$ cat src/rtl/grant_session_pkg.sv
// Shared types and constants for the grant session mux.
// Optional watchdog is enabled by defining GRANT_SESSION_WATCHDOG_EN.
package grant_session_pkg;

  localparam int unsigned NUM_MASTERS = 4;
  localparam int unsigned OWNER_W     = 2;

  typedef enum logic [1:0] {
    StIdle,
    StActive,
    StFinish,
    StHoldoff
  } session_state_t;

  // Non-one-hot grants resolve to the lowest set bit.
  function automatic logic [OWNER_W-1:0] lowest_set(input logic [NUM_MASTERS-1:0] vec);
    logic [OWNER_W-1:0] idx;
    idx = '0;
    for (int i = NUM_MASTERS - 1; i >= 0; i--) begin
      if (vec[i]) idx = OWNER_W'(i);
    end
    return idx;
  endfunction

endpackage

$ cat src/rtl/session_watchdog.sv
// Idle-cycle counter for an active session; only built with GRANT_SESSION_WATCHDOG_EN.
module session_watchdog #(
  parameter int unsigned TIMEOUT_CYCLES = 255
) (
  input  logic clk,
  input  logic rst,
  input  logic enable,
  input  logic kick,
  output logic expired
);

  localparam int unsigned CntW = $clog2(TIMEOUT_CYCLES + 1);

  logic [CntW-1:0] cnt_q, cnt_d;

  // Fires in the cycle the idle count would reach TIMEOUT_CYCLES.
  assign expired = enable && !kick && (cnt_q == CntW'(TIMEOUT_CYCLES - 1));

  always_comb begin
    cnt_d = cnt_q;
    if (!enable || kick) begin
      cnt_d = '0;
    end else if (!expired) begin
      cnt_d = cnt_q + CntW'(1);
    end
  end

  always_ff @(posedge clk) begin
    if (rst) begin
      cnt_q <= '0;
    end else begin
      cnt_q <= cnt_d;
    end
  end

endmodule

$ cat src/rtl/grant_session_mux.sv
// Latches the arbiter's grant, routes the owner's beats to the shared slave port and
// signals session end. Watchdog abort is enabled by GRANT_SESSION_WATCHDOG_EN.
module grant_session_mux
  import grant_session_pkg::*;
#(
  parameter int unsigned ADDR_W         = 32,
  parameter int unsigned DATA_W         = 32,
  parameter int unsigned MAX_BURST      = 16,
  parameter int unsigned TIMEOUT_CYCLES = 255
) (
  input  logic                          clk,
  input  logic                          rst,
  input  logic [NUM_MASTERS-1:0]        grant,
  output logic                          session_is_finished,
  output logic                          session_err,
  output logic                          busy,
  output logic [OWNER_W-1:0]            owner,
  input  logic [NUM_MASTERS-1:0]        m_valid,
  input  logic [NUM_MASTERS-1:0]        m_last,
  input  logic [NUM_MASTERS-1:0]        m_we,
  input  logic [NUM_MASTERS*ADDR_W-1:0] m_addr,
  input  logic [NUM_MASTERS*DATA_W-1:0] m_wdata,
  output logic [NUM_MASTERS-1:0]        m_ready,
  output logic [NUM_MASTERS-1:0]        m_rvalid,
  output logic [DATA_W-1:0]             m_rdata,
  output logic                          s_valid,
  output logic                          s_we,
  output logic [ADDR_W-1:0]             s_addr,
  output logic [DATA_W-1:0]             s_wdata,
  input  logic                          s_ready,
  input  logic [DATA_W-1:0]             s_rdata
);

  localparam int unsigned BeatW =
      ($clog2(MAX_BURST + 1) > 4) ? $clog2(MAX_BURST + 1) : 4;

  session_state_t   state_q, state_d;
  logic [OWNER_W-1:0] owner_q, owner_d;
  logic [BeatW-1:0] beat_q, beat_d;
  logic             err_q, err_d;
  logic             accept;
  logic             wd_expired;

`ifdef GRANT_SESSION_WATCHDOG_EN
  session_watchdog #(
    .TIMEOUT_CYCLES(TIMEOUT_CYCLES)
  ) u_watchdog (
    .clk    (clk),
    .rst    (rst),
    .enable (state_q == StActive),
    .kick   (accept),
    .expired(wd_expired)
  );
`else
  logic unused_timeout;
  assign unused_timeout = ^TIMEOUT_CYCLES;
  assign wd_expired     = 1'b0;
`endif

  assign m_rdata             = s_rdata;
  assign busy                = (state_q != StIdle);
  assign owner               = owner_q;
  assign session_is_finished = (state_q == StFinish);
  assign session_err         = (state_q == StFinish) && err_q;

  // Owner routing: combinational pass-through while ACTIVE, everything quiet otherwise.
  always_comb begin
    s_valid  = (state_q == StActive) && m_valid[owner_q];
    s_we     = m_we[owner_q];
    s_addr   = m_addr[int'(owner_q)*ADDR_W +: ADDR_W];
    s_wdata  = m_wdata[int'(owner_q)*DATA_W +: DATA_W];
    accept   = s_valid && s_ready;
    m_ready  = '0;
    m_rvalid = '0;
    if (state_q == StActive) begin
      m_ready[owner_q]  = s_ready;
      m_rvalid[owner_q] = accept && !s_we;
    end
  end

  always_comb begin
    state_d = state_q;
    owner_d = owner_q;
    beat_d  = '0;
    err_d   = err_q;
    unique case (state_q)
      StIdle: begin
        if (|grant) begin
          owner_d = lowest_set(grant);
          err_d   = 1'b0;
          state_d = StActive;
        end
      end
      StActive: begin
        beat_d = beat_q;
        if (accept) begin
          beat_d = beat_q + BeatW'(1);
          if (m_last[owner_q]) begin
            err_d   = 1'b0;
            state_d = StFinish;
          end else if (beat_q == BeatW'(MAX_BURST - 1)) begin
            err_d   = 1'b1;
            state_d = StFinish;
          end
        end else if (wd_expired) begin
          err_d   = 1'b1;
          state_d = StFinish;
        end
      end
      StFinish:  state_d = StHoldoff;
      // Arbiter's grant register still shows the old owner here.
      StHoldoff: state_d = StIdle;
      default:   state_d = StIdle;
    endcase
  end

  always_ff @(posedge clk) begin
    if (rst) begin
      state_q <= StIdle;
      owner_q <= '0;
      beat_q  <= '0;
      err_q   <= 1'b0;
    end else begin
      state_q <= state_d;
      owner_q <= owner_d;
      beat_q  <= beat_d;
      err_q   <= err_d;
    end
  end

endmodule

$ cat config.mk
export PLATFORM = ihp-sg13g2
export DESIGN_NAME = grant_session_mux
export DESIGN_NICKNAME = d
export VERILOG_FILES = /design/src/rtl/grant_session_pkg.sv /design/src/rtl/session_watchdog.sv /design/src/rtl/grant_session_mux.sv
export SDC_FILE = /design/constraint.sdc
export NUM_CORES = 1
export LEC_CHECK = 0
export BUFFER_PORTS_ARGS = -buffer_cell sg13g2_buf_2
export CAP_MARGIN = 0
export CORE_UTILIZATION = 35
export CTS_BUF_LIST = sg13g2_buf_2 sg13g2_buf_4 sg13g2_buf_8
export DETAILED_ROUTE_END_ITERATION = 10
export HOLD_SLACK_MARGIN = 0.05
export PLACE_DENSITY = 0.95
export SYNTH_ARGS = -nofsm -noshare
export SYNTH_HDL_FRONTEND = slang
export SYNTH_SLANG_ARGS = --single-unit
$ cat constraint.sdc
create_clock -name clk -period 1.6 [get_ports clk]
set_input_delay 0.08 -clock clk [delete_from_list [all_inputs] [get_ports clk]]
set_output_delay 0.08 -clock clk [all_outputs]
set_load 0.005 [all_outputs]
$ cat ihp-sg13g2_excerpts/config.mk
# Excerpt of ihp-sg13g2/config.mk
# A value set with ?= is a default, which the design's own settings replace.
export DONT_USE_CELLS += \
sg13g2_lgcp_1 \
sg13g2_sighold \
sg13g2_slgcp_1 \
sg13g2_dfrbp_2
export MIN_ROUTING_LAYER    ?= Metal2
export MAX_ROUTING_LAYER    ?= Metal5
$ cat ihp-sg13g2_excerpts/tech.lef
# Excerpt of ihp-sg13g2/lef/sg13g2_tech.lef
LAYER Metal2
  TYPE ROUTING ;
  DIRECTION VERTICAL ;
  PITCH 0.48 ;
  WIDTH 0.20 ;
END Metal2
LAYER Metal3
  TYPE ROUTING ;
  DIRECTION HORIZONTAL ;
  PITCH 0.42 ;
  WIDTH 0.20 ;
END Metal3
LAYER Metal4
  TYPE ROUTING ;
  DIRECTION VERTICAL ;
  PITCH 0.48 ;
  WIDTH 0.20 ;
END Metal4
LAYER Metal5
  TYPE ROUTING ;
  DIRECTION HORIZONTAL ;
  PITCH 0.42 ;
  WIDTH 0.20 ;
END Metal5
# Excerpt of ihp-sg13g2/lef/sg13g2_stdcell.lef
SITE CoreSite
  CLASS CORE ;
  SIZE 0.48 BY 3.78 ;
END CoreSite
$ cat ihp-sg13g2_excerpts/setRC.tcl
# Excerpt of ihp-sg13g2/setRC.tcl
# kohm/um and pF/um, for estimates until the routed wires are extracted.
set_layer_rc -layer Metal2 -resistance 2.53519E-03 -capacitance 1.69121E-04
set_layer_rc -layer Metal3 -resistance 1.54329E-03 -capacitance 1.82832E-04
set_layer_rc -layer Metal4 -resistance 6.31424E-04 -capacitance 1.66454E-04
set_layer_rc -layer Metal5 -resistance 6.84051E-04 -capacitance 8.57431E-05
set_wire_rc -signal -resistance 2.07259E-03 -capacitance 1.73072E-04
set_wire_rc -clock -resistance 2.48603E-03 -capacitance 1.44812E-04
$ cat ihp-sg13g2_excerpts/cells.lib
/* Parts of the Liberty data used for synthesis and timing (excerpt, values as in the source). It
   holds, for a selection of cell families, the type with the most total area after synthesis of run
   1. Some cells of the worst setup path after layout of run 1 are included. Some of that path's
   arcs have their delay table, with only the index points near the path's slews and loads. Where
   several tables fit an arc's edges, the slowest sets its delay; tables that set no delay on this
   path are left out. The other tables are samples, cut to their first index points. Other cells,
   attributes and tables are omitted. */
/* ihp-sg13g2/lib/sg13g2_stdcell_typ_1p20V_25C.lib */
library (sg13g2_stdcell_typ_1p20V_25C) {
  delay_model : table_lookup;
  capacitive_load_unit (1,pf);
  leakage_power_unit : "1pW";
  time_unit : "1ns";
  voltage_unit : "1V";
  input_threshold_pct_fall : 50;
  input_threshold_pct_rise : 50;
  nom_temperature : 25;
  nom_voltage : 1.2;
  output_threshold_pct_fall : 50;
  output_threshold_pct_rise : 50;
  slew_lower_threshold_pct_fall : 20;
  slew_lower_threshold_pct_rise : 20;
  slew_upper_threshold_pct_fall : 80;
  slew_upper_threshold_pct_rise : 80;
  operating_conditions (sg13g2_stdcell_typ_1p20V_25C) {
    process : 1;
    temperature : 25;
    voltage : 1.2;
  }
  power_lut_template (POWER_7x7ds1) {
    variable_1 : input_transition_time;
    variable_2 : total_output_net_capacitance;
  }
  lu_table_template (TIMING_DELAY_7x7ds1) {
    variable_1 : input_net_transition;
    variable_2 : total_output_net_capacitance;
  }
  cell (sg13g2_a21oi_1) {
    area : 9.072;
    cell_leakage_power : 114.477;
    pin (Y) {
      direction : "output";
      function : "!((A1*A2)+B1)";
    }
    pin (A1) {
      direction : "input";
      capacitance : 0.00301392;
      rise_capacitance : 0.00298592;
      fall_capacitance : 0.00304192;
    }
    pin (A2) {
      direction : "input";
      capacitance : 0.00304949;
      rise_capacitance : 0.00309582;
      fall_capacitance : 0.00300316;
    }
    pin (B1) {
      direction : "input";
      capacitance : 0.00287829;
      rise_capacitance : 0.0029488;
      fall_capacitance : 0.00280779;
    }
  }
  cell (sg13g2_buf_1) {
    area : 7.2576;
    cell_leakage_power : 110.317;
    pin (X) {
      direction : "output";
      function : "A";
      timing () {
        related_pin : "A";
        timing_sense : positive_unate;
        timing_type : combinational;
        cell_rise (TIMING_DELAY_7x7ds1) {
          index_1 ("0.0966, 0.174, 0.3294");
          index_2 ("0.039, 0.0648, 0.108");
          values ( \
            "0.192875, 0.26469, 0.385024", \
            "0.214343, 0.286279, 0.406452", \
            "0.246186, 0.317797, 0.437829" \
          );
        }
      }
    }
    pin (A) {
      direction : "input";
      capacitance : 0.00226339;
      rise_capacitance : 0.00229273;
      fall_capacitance : 0.00223405;
    }
  }
  cell (sg13g2_buf_2) {
    area : 9.072;
    pin (X) {
      direction : "output";
      function : "A";
      timing () {
        related_pin : "A";
        timing_sense : positive_unate;
        timing_type : combinational;
        cell_rise (TIMING_DELAY_7x7ds1) {
          index_1 ("0.174, 0.3294");
          index_2 ("0.0468, 0.078");
          values ( \
            "0.190429, 0.234213", \
            "0.229717, 0.272788" \
          );
        }
        cell_fall (TIMING_DELAY_7x7ds1) {
          index_1 ("0.0186, 0.0966, 0.174");
          index_2 ("0.001, 0.0468");
          values ( \
            "0.0610477, 0.122568", \
            "0.0973287, 0.160149", \
            "0.121182, 0.185907" \
          );
        }
      }
    }
    pin (A) {
      direction : "input";
      capacitance : 0.00261926;
      rise_capacitance : 0.002663;
      fall_capacitance : 0.00257552;
    }
  }
  cell (sg13g2_dfrbpq_1) {
    area : 48.9888;
    cell_leakage_power : 510.516;
    pin (Q) {
      direction : "output";
      function : "IQ";
      timing () {
        related_pin : "CLK";
        timing_sense : non_unate;
        timing_type : rising_edge;
        cell_rise (TIMING_DELAY_7x7ds1) {
          index_1 ("0.0186, 0.0966");
          index_2 ("0.039, 0.0648");
          values ( \
            "0.264872, 0.336742", \
            "0.303134, 0.374646" \
          );
        }
      }
    }
    pin (CLK) {
      direction : "input";
      capacitance : 0.00276968;
      rise_capacitance : 0.00296935;
      fall_capacitance : 0.00253673;
    }
    pin (D) {
      direction : "input";
      capacitance : 0.00141962;
      rise_capacitance : 0.00140953;
      fall_capacitance : 0.00142972;
    }
    pin (RESET_B) {
      direction : "input";
      capacitance : 0.00508666;
      rise_capacitance : 0.00509659;
      fall_capacitance : 0.00507838;
    }
    ff (IQ,IQN) {
      clear : "RESET_B'";
      clocked_on : "CLK";
      next_state : "D";
    }
  }
  cell (sg13g2_mux4_1) {
    area : 38.1024;
    cell_leakage_power : 464.975;
    pin (X) {
      direction : "output";
      function : "(A0*(!S0*!S1))+(A1*(S0*!S1))+(A2*(!S0*S1))+(A3*(S0*S1))";
      timing () {
        related_pin : "S0";
        timing_sense : negative_unate;
        timing_type : combinational;
        when : "(A2 * !A3 * S1)";
        cell_fall (TIMING_DELAY_7x7ds1) {
          index_1 ("0.0966, 0.174, 0.3294");
          index_2 ("0.001, 0.0234");
          values ( \
            "0.234428, 0.315231", \
            "0.259685, 0.3404", \
            "0.296848, 0.377372" \
          );
        }
      }
      internal_power () {
        related_pin : "S1";
        rise_power (POWER_7x7ds1) {
          index_1 ("0.0186, 0.0966");
          index_2 ("0.001, 0.0234");
          values ( \
            "0.00743647, 0.00773567", \
            "0.00772987, 0.00809227" \
          );
        }
      }
    }
    pin (A0) {
      direction : "input";
      capacitance : 0.0027824;
      rise_capacitance : 0.00282588;
      fall_capacitance : 0.00273892;
    }
    pin (A1) {
      direction : "input";
      capacitance : 0.00275974;
      rise_capacitance : 0.00280055;
      fall_capacitance : 0.00271894;
    }
    pin (A2) {
      direction : "input";
      capacitance : 0.00278105;
      rise_capacitance : 0.0028228;
      fall_capacitance : 0.0027393;
    }
    pin (A3) {
      direction : "input";
      capacitance : 0.00284281;
      rise_capacitance : 0.00288339;
      fall_capacitance : 0.00280222;
    }
    pin (S0) {
      direction : "input";
      capacitance : 0.00824878;
      rise_capacitance : 0.00983066;
      fall_capacitance : 0.0066669;
    }
    pin (S1) {
      direction : "input";
      capacitance : 0.00501805;
      rise_capacitance : 0.0050733;
      fall_capacitance : 0.0049628;
    }
  }
  cell (sg13g2_nor3_1) {
    area : 9.072;
    cell_leakage_power : 95.0841;
    pin (Y) {
      direction : "output";
      function : "!(A+B+C)";
    }
    pin (A) {
      direction : "input";
      capacitance : 0.00301098;
      rise_capacitance : 0.00297013;
      fall_capacitance : 0.00305182;
    }
    pin (B) {
      direction : "input";
      capacitance : 0.00302226;
      rise_capacitance : 0.00301265;
      fall_capacitance : 0.00303188;
    }
    pin (C) {
      direction : "input";
      capacitance : 0.00289876;
      rise_capacitance : 0.00297618;
      fall_capacitance : 0.00282134;
    }
  }
}
== The excerpt's cells in the synthesized netlist of run 1 ==
Cells by type
  mux4_1: number 67, total area 2552.9 µm²
  dfrbpq_1: number 10, total area 489.9 µm²
  buf_1: number 40, total area 290.3 µm²
  buf_2: number 8, total area 72.6 µm²
  a21oi_1: number 7, total area 63.5 µm²
  nor3_1: number 6, total area 54.4 µm²
  other types (20): number 52, total area 504.4 µm²
  total: number 190, total area 4028.0 µm²

== Cell delays on the worst setup path of the routed design of run 1 ==
With extracted wires. A load is pins plus wire; the timer also models wire resistance, so a delay can differ from the table's value at that load.
Launch
  path kind: register to output
  launch clock arrival: 0.1670 ns
Arc by arc
  dfrbpq_1: pins CLK to Q, transitions rise to rise, input wire delay 0.0000 ns, slew at the input 0.0386 ns, fanout 8, output load 0.0548 pF, arc delay 0.3176 ns
  buf_2: pins A to X, transitions rise to rise, input wire delay 0.0019 ns, slew at the input 0.2262 ns, fanout 7, output load 0.0763 pF, arc delay 0.2442 ns
  buf_1: pins A to X, transitions rise to rise, input wire delay 0.0008 ns, slew at the input 0.1621 ns, fanout 6, output load 0.0708 pF, arc delay 0.2986 ns
  mux4_1: pins S0 to X, transitions rise to fall, input wire delay 0.0018 ns, slew at the input 0.2920 ns, fanout 1, output load 0.0087 pF, arc delay 0.3154 ns
  buf_2: pins A to X, transitions fall to fall, input wire delay 0.0001 ns, slew at the input 0.0583 ns, fanout 1, output load 0.0090 pF, arc delay 0.0904 ns
At the end point
  data arrival time: 1.4379 ns
  data required time: 1.5200 ns
  path slack: 0.0821 ns

==> impl_metrics.tcl, run 1 <==
set metrics [dict create \
    initial_utilization 0.357 \
    standard_cell_area_after_detailed_placement_um2 7110 \
    die_width_um 142 \
    min-delay-path-class "in -> reg" \
    clockBufferDepth 2 \
    avgViaCountPerCell 6.17 \
    tap_cells 0 \
    grt_max_degree 9 \
    global_route_wire_length_before_repair_um 29400 \
    post-dp-hpwl_um 20300 \
    totalWireLength_um 21800 \
    drive_above_1_share 0.680 \
    final.period_utilization 0.949 \
    power_density_nw_per_um2 206 \
    rsz0062_at_grt "no" \
    tns_ps 0 \
    cts_made_buffers 3 \
    layout_commonest_cell "buf_2" \
    synth-seq-cells 10 \
    clock-sinks 10 \
    clock_tree.htree_level_count 1 \
    arrival_time_at_the_worst_endpoint_ps 1440 \
    finalCoreUtilization 0.634 \
    ioPinCount 418 \
    synthDistinctLibCells 26 \
    globalRouteOverflowTotal 0 \
    floorplan.core_area_um2 11300 \
    timing.clock.skew_ps 1.62 \
    finalCriticalPeriod_ps 1520 \
    wl_per_cell_um 41.0 \
    max-vdd-ir-drop_uv 1800 \
    max_cap_viol_count 0 \
    synth_cells 190 \
    grt_util_all_layers 0.138 \
    leakage_nw 318 \
    rows 28 \
    route.detailed.drc 0 \
    crit_fanout 8 \
    worst_pin_slew_ps 396 \
    fill_cells 575 \
    cp_data_required_time_ps 1520 \
    port_buffers 353 \
    antenna_found_initial 0 \
    layout_common_cells "buf_2 (359), mux4_1 (67), buf_1 (20)" \
    worst_setup_hold_path_clk_slew_ps 40 \
    maxSlewViolCount 0 \
    timing.setup.critical_path_class "reg -> out" \
    via_count 3280 \
    gp_congestion 0.633 \
    dr.pass1.iters 5 \
    final_net_count 841 \
    clk-insertion-delay-late_ps 170 \
    max_slew_margin_vs_limit 0.842 \
    cts_root_buffer "buf_4" \
    drt_iter0_markers 346 \
    cp-start-kind "flop" \
    syn-mean-instance-area_um2 21.2 \
    postCtsResizedCells 0 \
    stdcell_area_um2 7150 \
    ant_nets 0 \
    drv_fanout 0 \
    tritoncts "done" \
    post_synth_instance_area_um2 4030 \
    fp.dieH_um 142 \
    first_global_vias 3266 \
    antenna-diode-count 0 \
    yosysSeqAreaShare 0.122 \
    area_delta_synth_final_pct 77.6 \
    die_area_um2 20200 \
    holdBufCountCts 0 \
    outcome "finished, final reports clean" \
    finalHoldViolations 0 \
    end_kind "output pin" \
    yosysWarningCount 1 \
    maxClockFrequency_mhz 659 \
    setup_viol 0 \
    timing.hold.ws_ps 73.8 \
]
-- flip-flops by register name, summed over array words and instances (netlist names) --
name	count
beat_q	5
state_q	2
owner	2
err_q	1
-- metal layers --
metal	vias up	track usage	routed length, µm
Metal1	1518	-	-
Metal2	1562	0.347	10800
Metal3	198	0.212	10000
Metal4	2	0.00786	1060
Metal5	-	0	6
-- worst paths after layout --
check,from,to,slack [ps],cells after the start
max,owner[1]$_SDFFE_PP0P_,s_wdata[19],80,4
min,rst,state_q[0]$_SDFFE_PP0P_,70,2
max reg2reg,owner[1]$_SDFFE_PP0P_,beat_q[2]$_SDFFE_PP0P_,300,4
min reg2reg,beat_q[2]$_SDFFE_PP0P_,beat_q[2]$_SDFFE_PP0P_,330,2
-- worst max-delay path, cell delays in order, from the launching register on --
cell      delay [ps]
dfrbpq_1         320
buf_2            240
buf_1            300
mux4_1           320
buf_2             90
-- through the flow --
step,cells,worst slack (ps),total power [mW]
3_3_place_gp,529,322,1.31
5_1_grt,532,2.31,1.54
3_5_place_dp,529,255,1.35
6_report,532,82.1,1.47
2_1_floorplan,199,559,0.871
4_1_cts,532,45.7,1.47
-- power breakdown --
| group | switching (mW) | internal (mW) |
|---|---|---|
| sequential | 0.0110 | 0.348 |
| combinational | 0.360 | 0.632 |
| clock | 0.0518 | 0.0687 |
| total | 0.423 | 1.05 |
-- cells in the mapped netlist --
library cell,count,area share
xnor2_1,1,0.0036
or4_1,2,0.0072
xor2_1,2,0.0072
buf_1,40,0.072
or3_1,2,0.0063
dfrbpq_1,10,0.12
nand3_1,3,0.0068
tiehi,1,0.0018
a21oi_1,7,0.016
nand2_1,4,0.0072
and3_1,1,0.0032
o21ai_1,6,0.014
nand3b_1,1,0.0032
nor2_1,5,0.0090
nor4_1,4,0.011
nand4_1,2,0.0054
or2_1,1,0.0023
mux4_1,67,0.63
buf_2,8,0.018
buf_8,1,0.0059
a221oi_1,1,0.0036
nor2b_1,3,0.0068
inv_1,6,0.0081
nand2b_1,4,0.0090
nor3_1,6,0.014
and2_1,2,0.0045
-- final cells by class --
type | instances | area [µm²] | share of cell area
clock buffer | 3 | 43.5 | 0.00609
inverter | 6 | 32.7 | 0.00457
multi-input combinational | 124 | 3110 | 0.435
sequential | 10 | 490 | 0.0685
tie | 10 | 72.6 | 0.0101
timing repair buffer | 379 | 3400 | 0.476
-- timing repair --
item	in CTS	in global routing
setup buffers	0	0
endpoints found under the hold margin	0	0
setup endpoints to repair	0	1
-- cell families (layout without fill, tap and decap cells) --
kind of cell	Yosys count	count (layout)	share of synthesized area
AND/OR/NAND/NOR	40	40	0.0950
XOR/XNOR	3	3	0.0108
buffers and inverters	55	388	0.104
multiplexers	67	67	0.634
AO/OA/AOI/OAI	14	14	0.0329
other	1	10	0.00180
flip-flops	10	10	0.122
Power figures use the tool's default switching activity.
==> run 2, diff against run 1 <==
--- a/config.mk
+++ b/config.mk
@@ -12,6 +12,7 @@
 export DETAILED_ROUTE_END_ITERATION = 10
 export HOLD_SLACK_MARGIN = 0.05
 export PLACE_DENSITY = 0.95
+export REMOVE_ABC_BUFFERS = 1
 export SYNTH_ARGS = -nofsm -noshare
 export SYNTH_HDL_FRONTEND = slang
 export SYNTH_SLANG_ARGS = --single-unit
==> run 2 against run 1 <==
Clock power barely moved. Critical path depth did not move. Combinational power barely moved. Highest routed layer unchanged. Register-to-register slack improved by 20 ps. Core utilization rose by 0.080 points. Global-route usage rose by 2.2 points.
==> impl_metrics.tcl, run 2 (synthesis results as in run 1) <==
set metrics [dict create \
    clock-sinks 10 \
    min-delay-path-class "in -> reg" \
    final.period_utilization 0.926 \
    clock_power_share 0.081 \
    die_width_um 142 \
    outcome "finished, final reports clean" \
    worst_setup_hold_path_clk_slew_ps 40 \
    worst_pin_slew_ps 325 \
    max-vdd-ir-drop_uv 2200 \
    final_net_count 843 \
    multi_input_comb_area_um2 3110 \
    fill_cells 539 \
    initial_utilization 0.357 \
    globalRouteOverflowTotal 0 \
    wl_metal4_um 1350 \
    grt_max_degree 9 \
    max_cap_viol_count 0 \
    total_switching_power_mw 0.429 \
    route.detailed.drc 0 \
    drive_above_1_share 0.672 \
    clk-insertion-delay-late_ps 160 \
    worst-r2r-cell-count 4 \
    leakage_nw 325 \
    wl_per_cell_um 46.6 \
    ant_nets 0 \
    clockBufferDepth 2 \
    area_delta_synth_final_pct 77.8 \
    drt_iter0_markers 237 \
    route.layer.metal2.wl_um 11500 \
    grt_util_all_layers 0.160 \
    die_area_um2 20200 \
    maxSlewViolCount 0 \
    tap_cells 0 \
    rsz0062_at_grt "no" \
    maxClockFrequency_mhz 675 \
    global_route_wire_length_before_repair_um 32900 \
    cp-start-kind "flop" \
    top_signal_layer_used "Metal5" \
    timing.clock.skew_ps 0.902 \
    cts_made_buffers 3 \
    tns_ps 0 \
    layout_commonest_cell "buf_2" \
    startpoint_of_the_worst_register_to_register_path "owner[1]$_SDFFE_PP0P_" \
    first_global_vias 3542 \
    cts_root_buffer "buf_4" \
    fp.dieH_um 142 \
    tritoncts "done" \
    port_buffers 353 \
    antenna_found_initial 0 \
    post-route-worst-setup-slack_ps 118 \
    max_slew_margin_vs_limit 0.871 \
    antenna-diode-count 0 \
    setup.reg_to_reg.worst_slack_ps 320 \
    cp_data_required_time_ps 1520 \
    avgViaCountPerCell 6.08 \
    finalHoldViolations 0 \
    worst_hold_path.num_cells 2 \
    post-dp-hpwl_um 23300 \
    via_count 3245 \
    dr.pass1.iters 4 \
    ioPinCount 418 \
    drv_fanout 0 \
    worstReg2RegEnd "beat_q[2]$_SDFFE_PP0P_" \
    finalCoreUtilization 0.635 \
    largest_register_ff_count 5 \
    layout.area.seq_um2 490 \
    layout_common_cells "buf_2 (356), mux4_1 (67), buf_1 (25)" \
    min_from "rst" \
    gp_congestion 0.700 \
    setup_viol 0 \
    totalWireLength_um 24900 \
    power.sequential.fraction 0.243 \
    cts_setup_buffers 0 \
    finalCriticalPeriod_ps 1480 \
    end_kind "output pin" \
    standard_cell_area_after_detailed_placement_um2 7120 \
    clock_tree.htree_level_count 1 \
    metal3_wirelength_um 11600 \
    setup_slack_placement_ps 259 \
    biggest_register "beat_q" \
    internal_power_mw 1.05 \
    power_frac_comb 0.676 \
    stdcell_area_um2 7160 \
    rows 28 \
    floorplan.core_area_um2 11300 \
    crit_fanout 8 \
    hold_end "state_q[0]$_SDFFE_PP0P_" \
    switching_share_of_power 0.290 \
    power_density_nw_per_um2 206 \
    arrival_time_at_the_worst_endpoint_ps 1400 \
    timing.setup.critical_path_class "reg -> out" \
]
-- run 2: cell types whose count changed in the layout (fill, tap and decap cells not counted) --
| cell | change |
|---|---|
| buf_2 | -3 |
| buf_1 | +5 |
-- run 2: worst max path at each step --
stage	startpoint	end	slack (ps)
global placement	owner[1]$_SDFFE_PP0P_	s_wdata[7]	310
detailed placement	owner[1]$_SDFFE_PP0P_	s_addr[23]	260
CTS	owner[1]$_SDFFE_PP0P_	s_addr[23]	70
floorplan	owner[1]$_SDFFE_PP0P_	beat_q[2]$_SDFFE_PP0P_	-1660
global route	owner[1]$_SDFFE_PP0P_	m_rvalid[1]	20
finish	owner[1]$_SDFFE_PP0P_	s_addr[17]	120
-- run 2: cell type report --
| cell class | instances | area share |
|---|---|---|
| Clock buffer | 3 | 0.00608 |
| Inverter | 6 | 0.00456 |
| Tie cell | 10 | 0.0101 |
| Timing Repair Buffer | 381 | 0.476 |
| Sequential cell | 10 | 0.0684 |
| Multi-Input combinational cell | 124 | 0.435 |
-- run 2: layer usage --
layer / global-route usage / vias up
Metal1: - / 1522
Metal2: 0.364 / 1557
Metal3: 0.260 / 158
Metal4: 0.0173 / 8
Metal5: 0.00938 / -
-- run 2: per-stage QoR --
step | power, mW | hold slack [ps] | std cells
final | 1.48 | 80.8 | 534
after global routing | 1.55 | 73.3 | 534
after CTS | 1.48 | 68.7 | 534
after detailed placement | 1.35 | 160 | 531
after global placement | 1.32 | 160 | 531
after floorplan | 0.980 | 133 | 150
-- run 2: worst max-delay path, cell delays in order, from the launching register on --
cell      delay, ps
dfrbpq_1        310
buf_2           230
buf_1           290
mux4_1          320
buf_2            90
-- run 2: power by group through the flow --
stage / registers (mW) / clock network (mW) / logic, mW
2_1_floorplan: 0.440 / 0 / 0.540
3_3_place_gp: 0.363 / 0 / 0.958
3_5_place_dp: 0.363 / 0 / 0.989
4_1_cts: 0.360 / 0.124 / 0.991
5_1_grt: 0.360 / 0.136 / 1.05
6_report: 0.359 / 0.119 / 1.00
-- run 2: timing repair --
item / in CTS / in global routing
setup endpoints to repair: 0 / 2
resized for setup: 0 / 1
hold buffers: 0 / 0
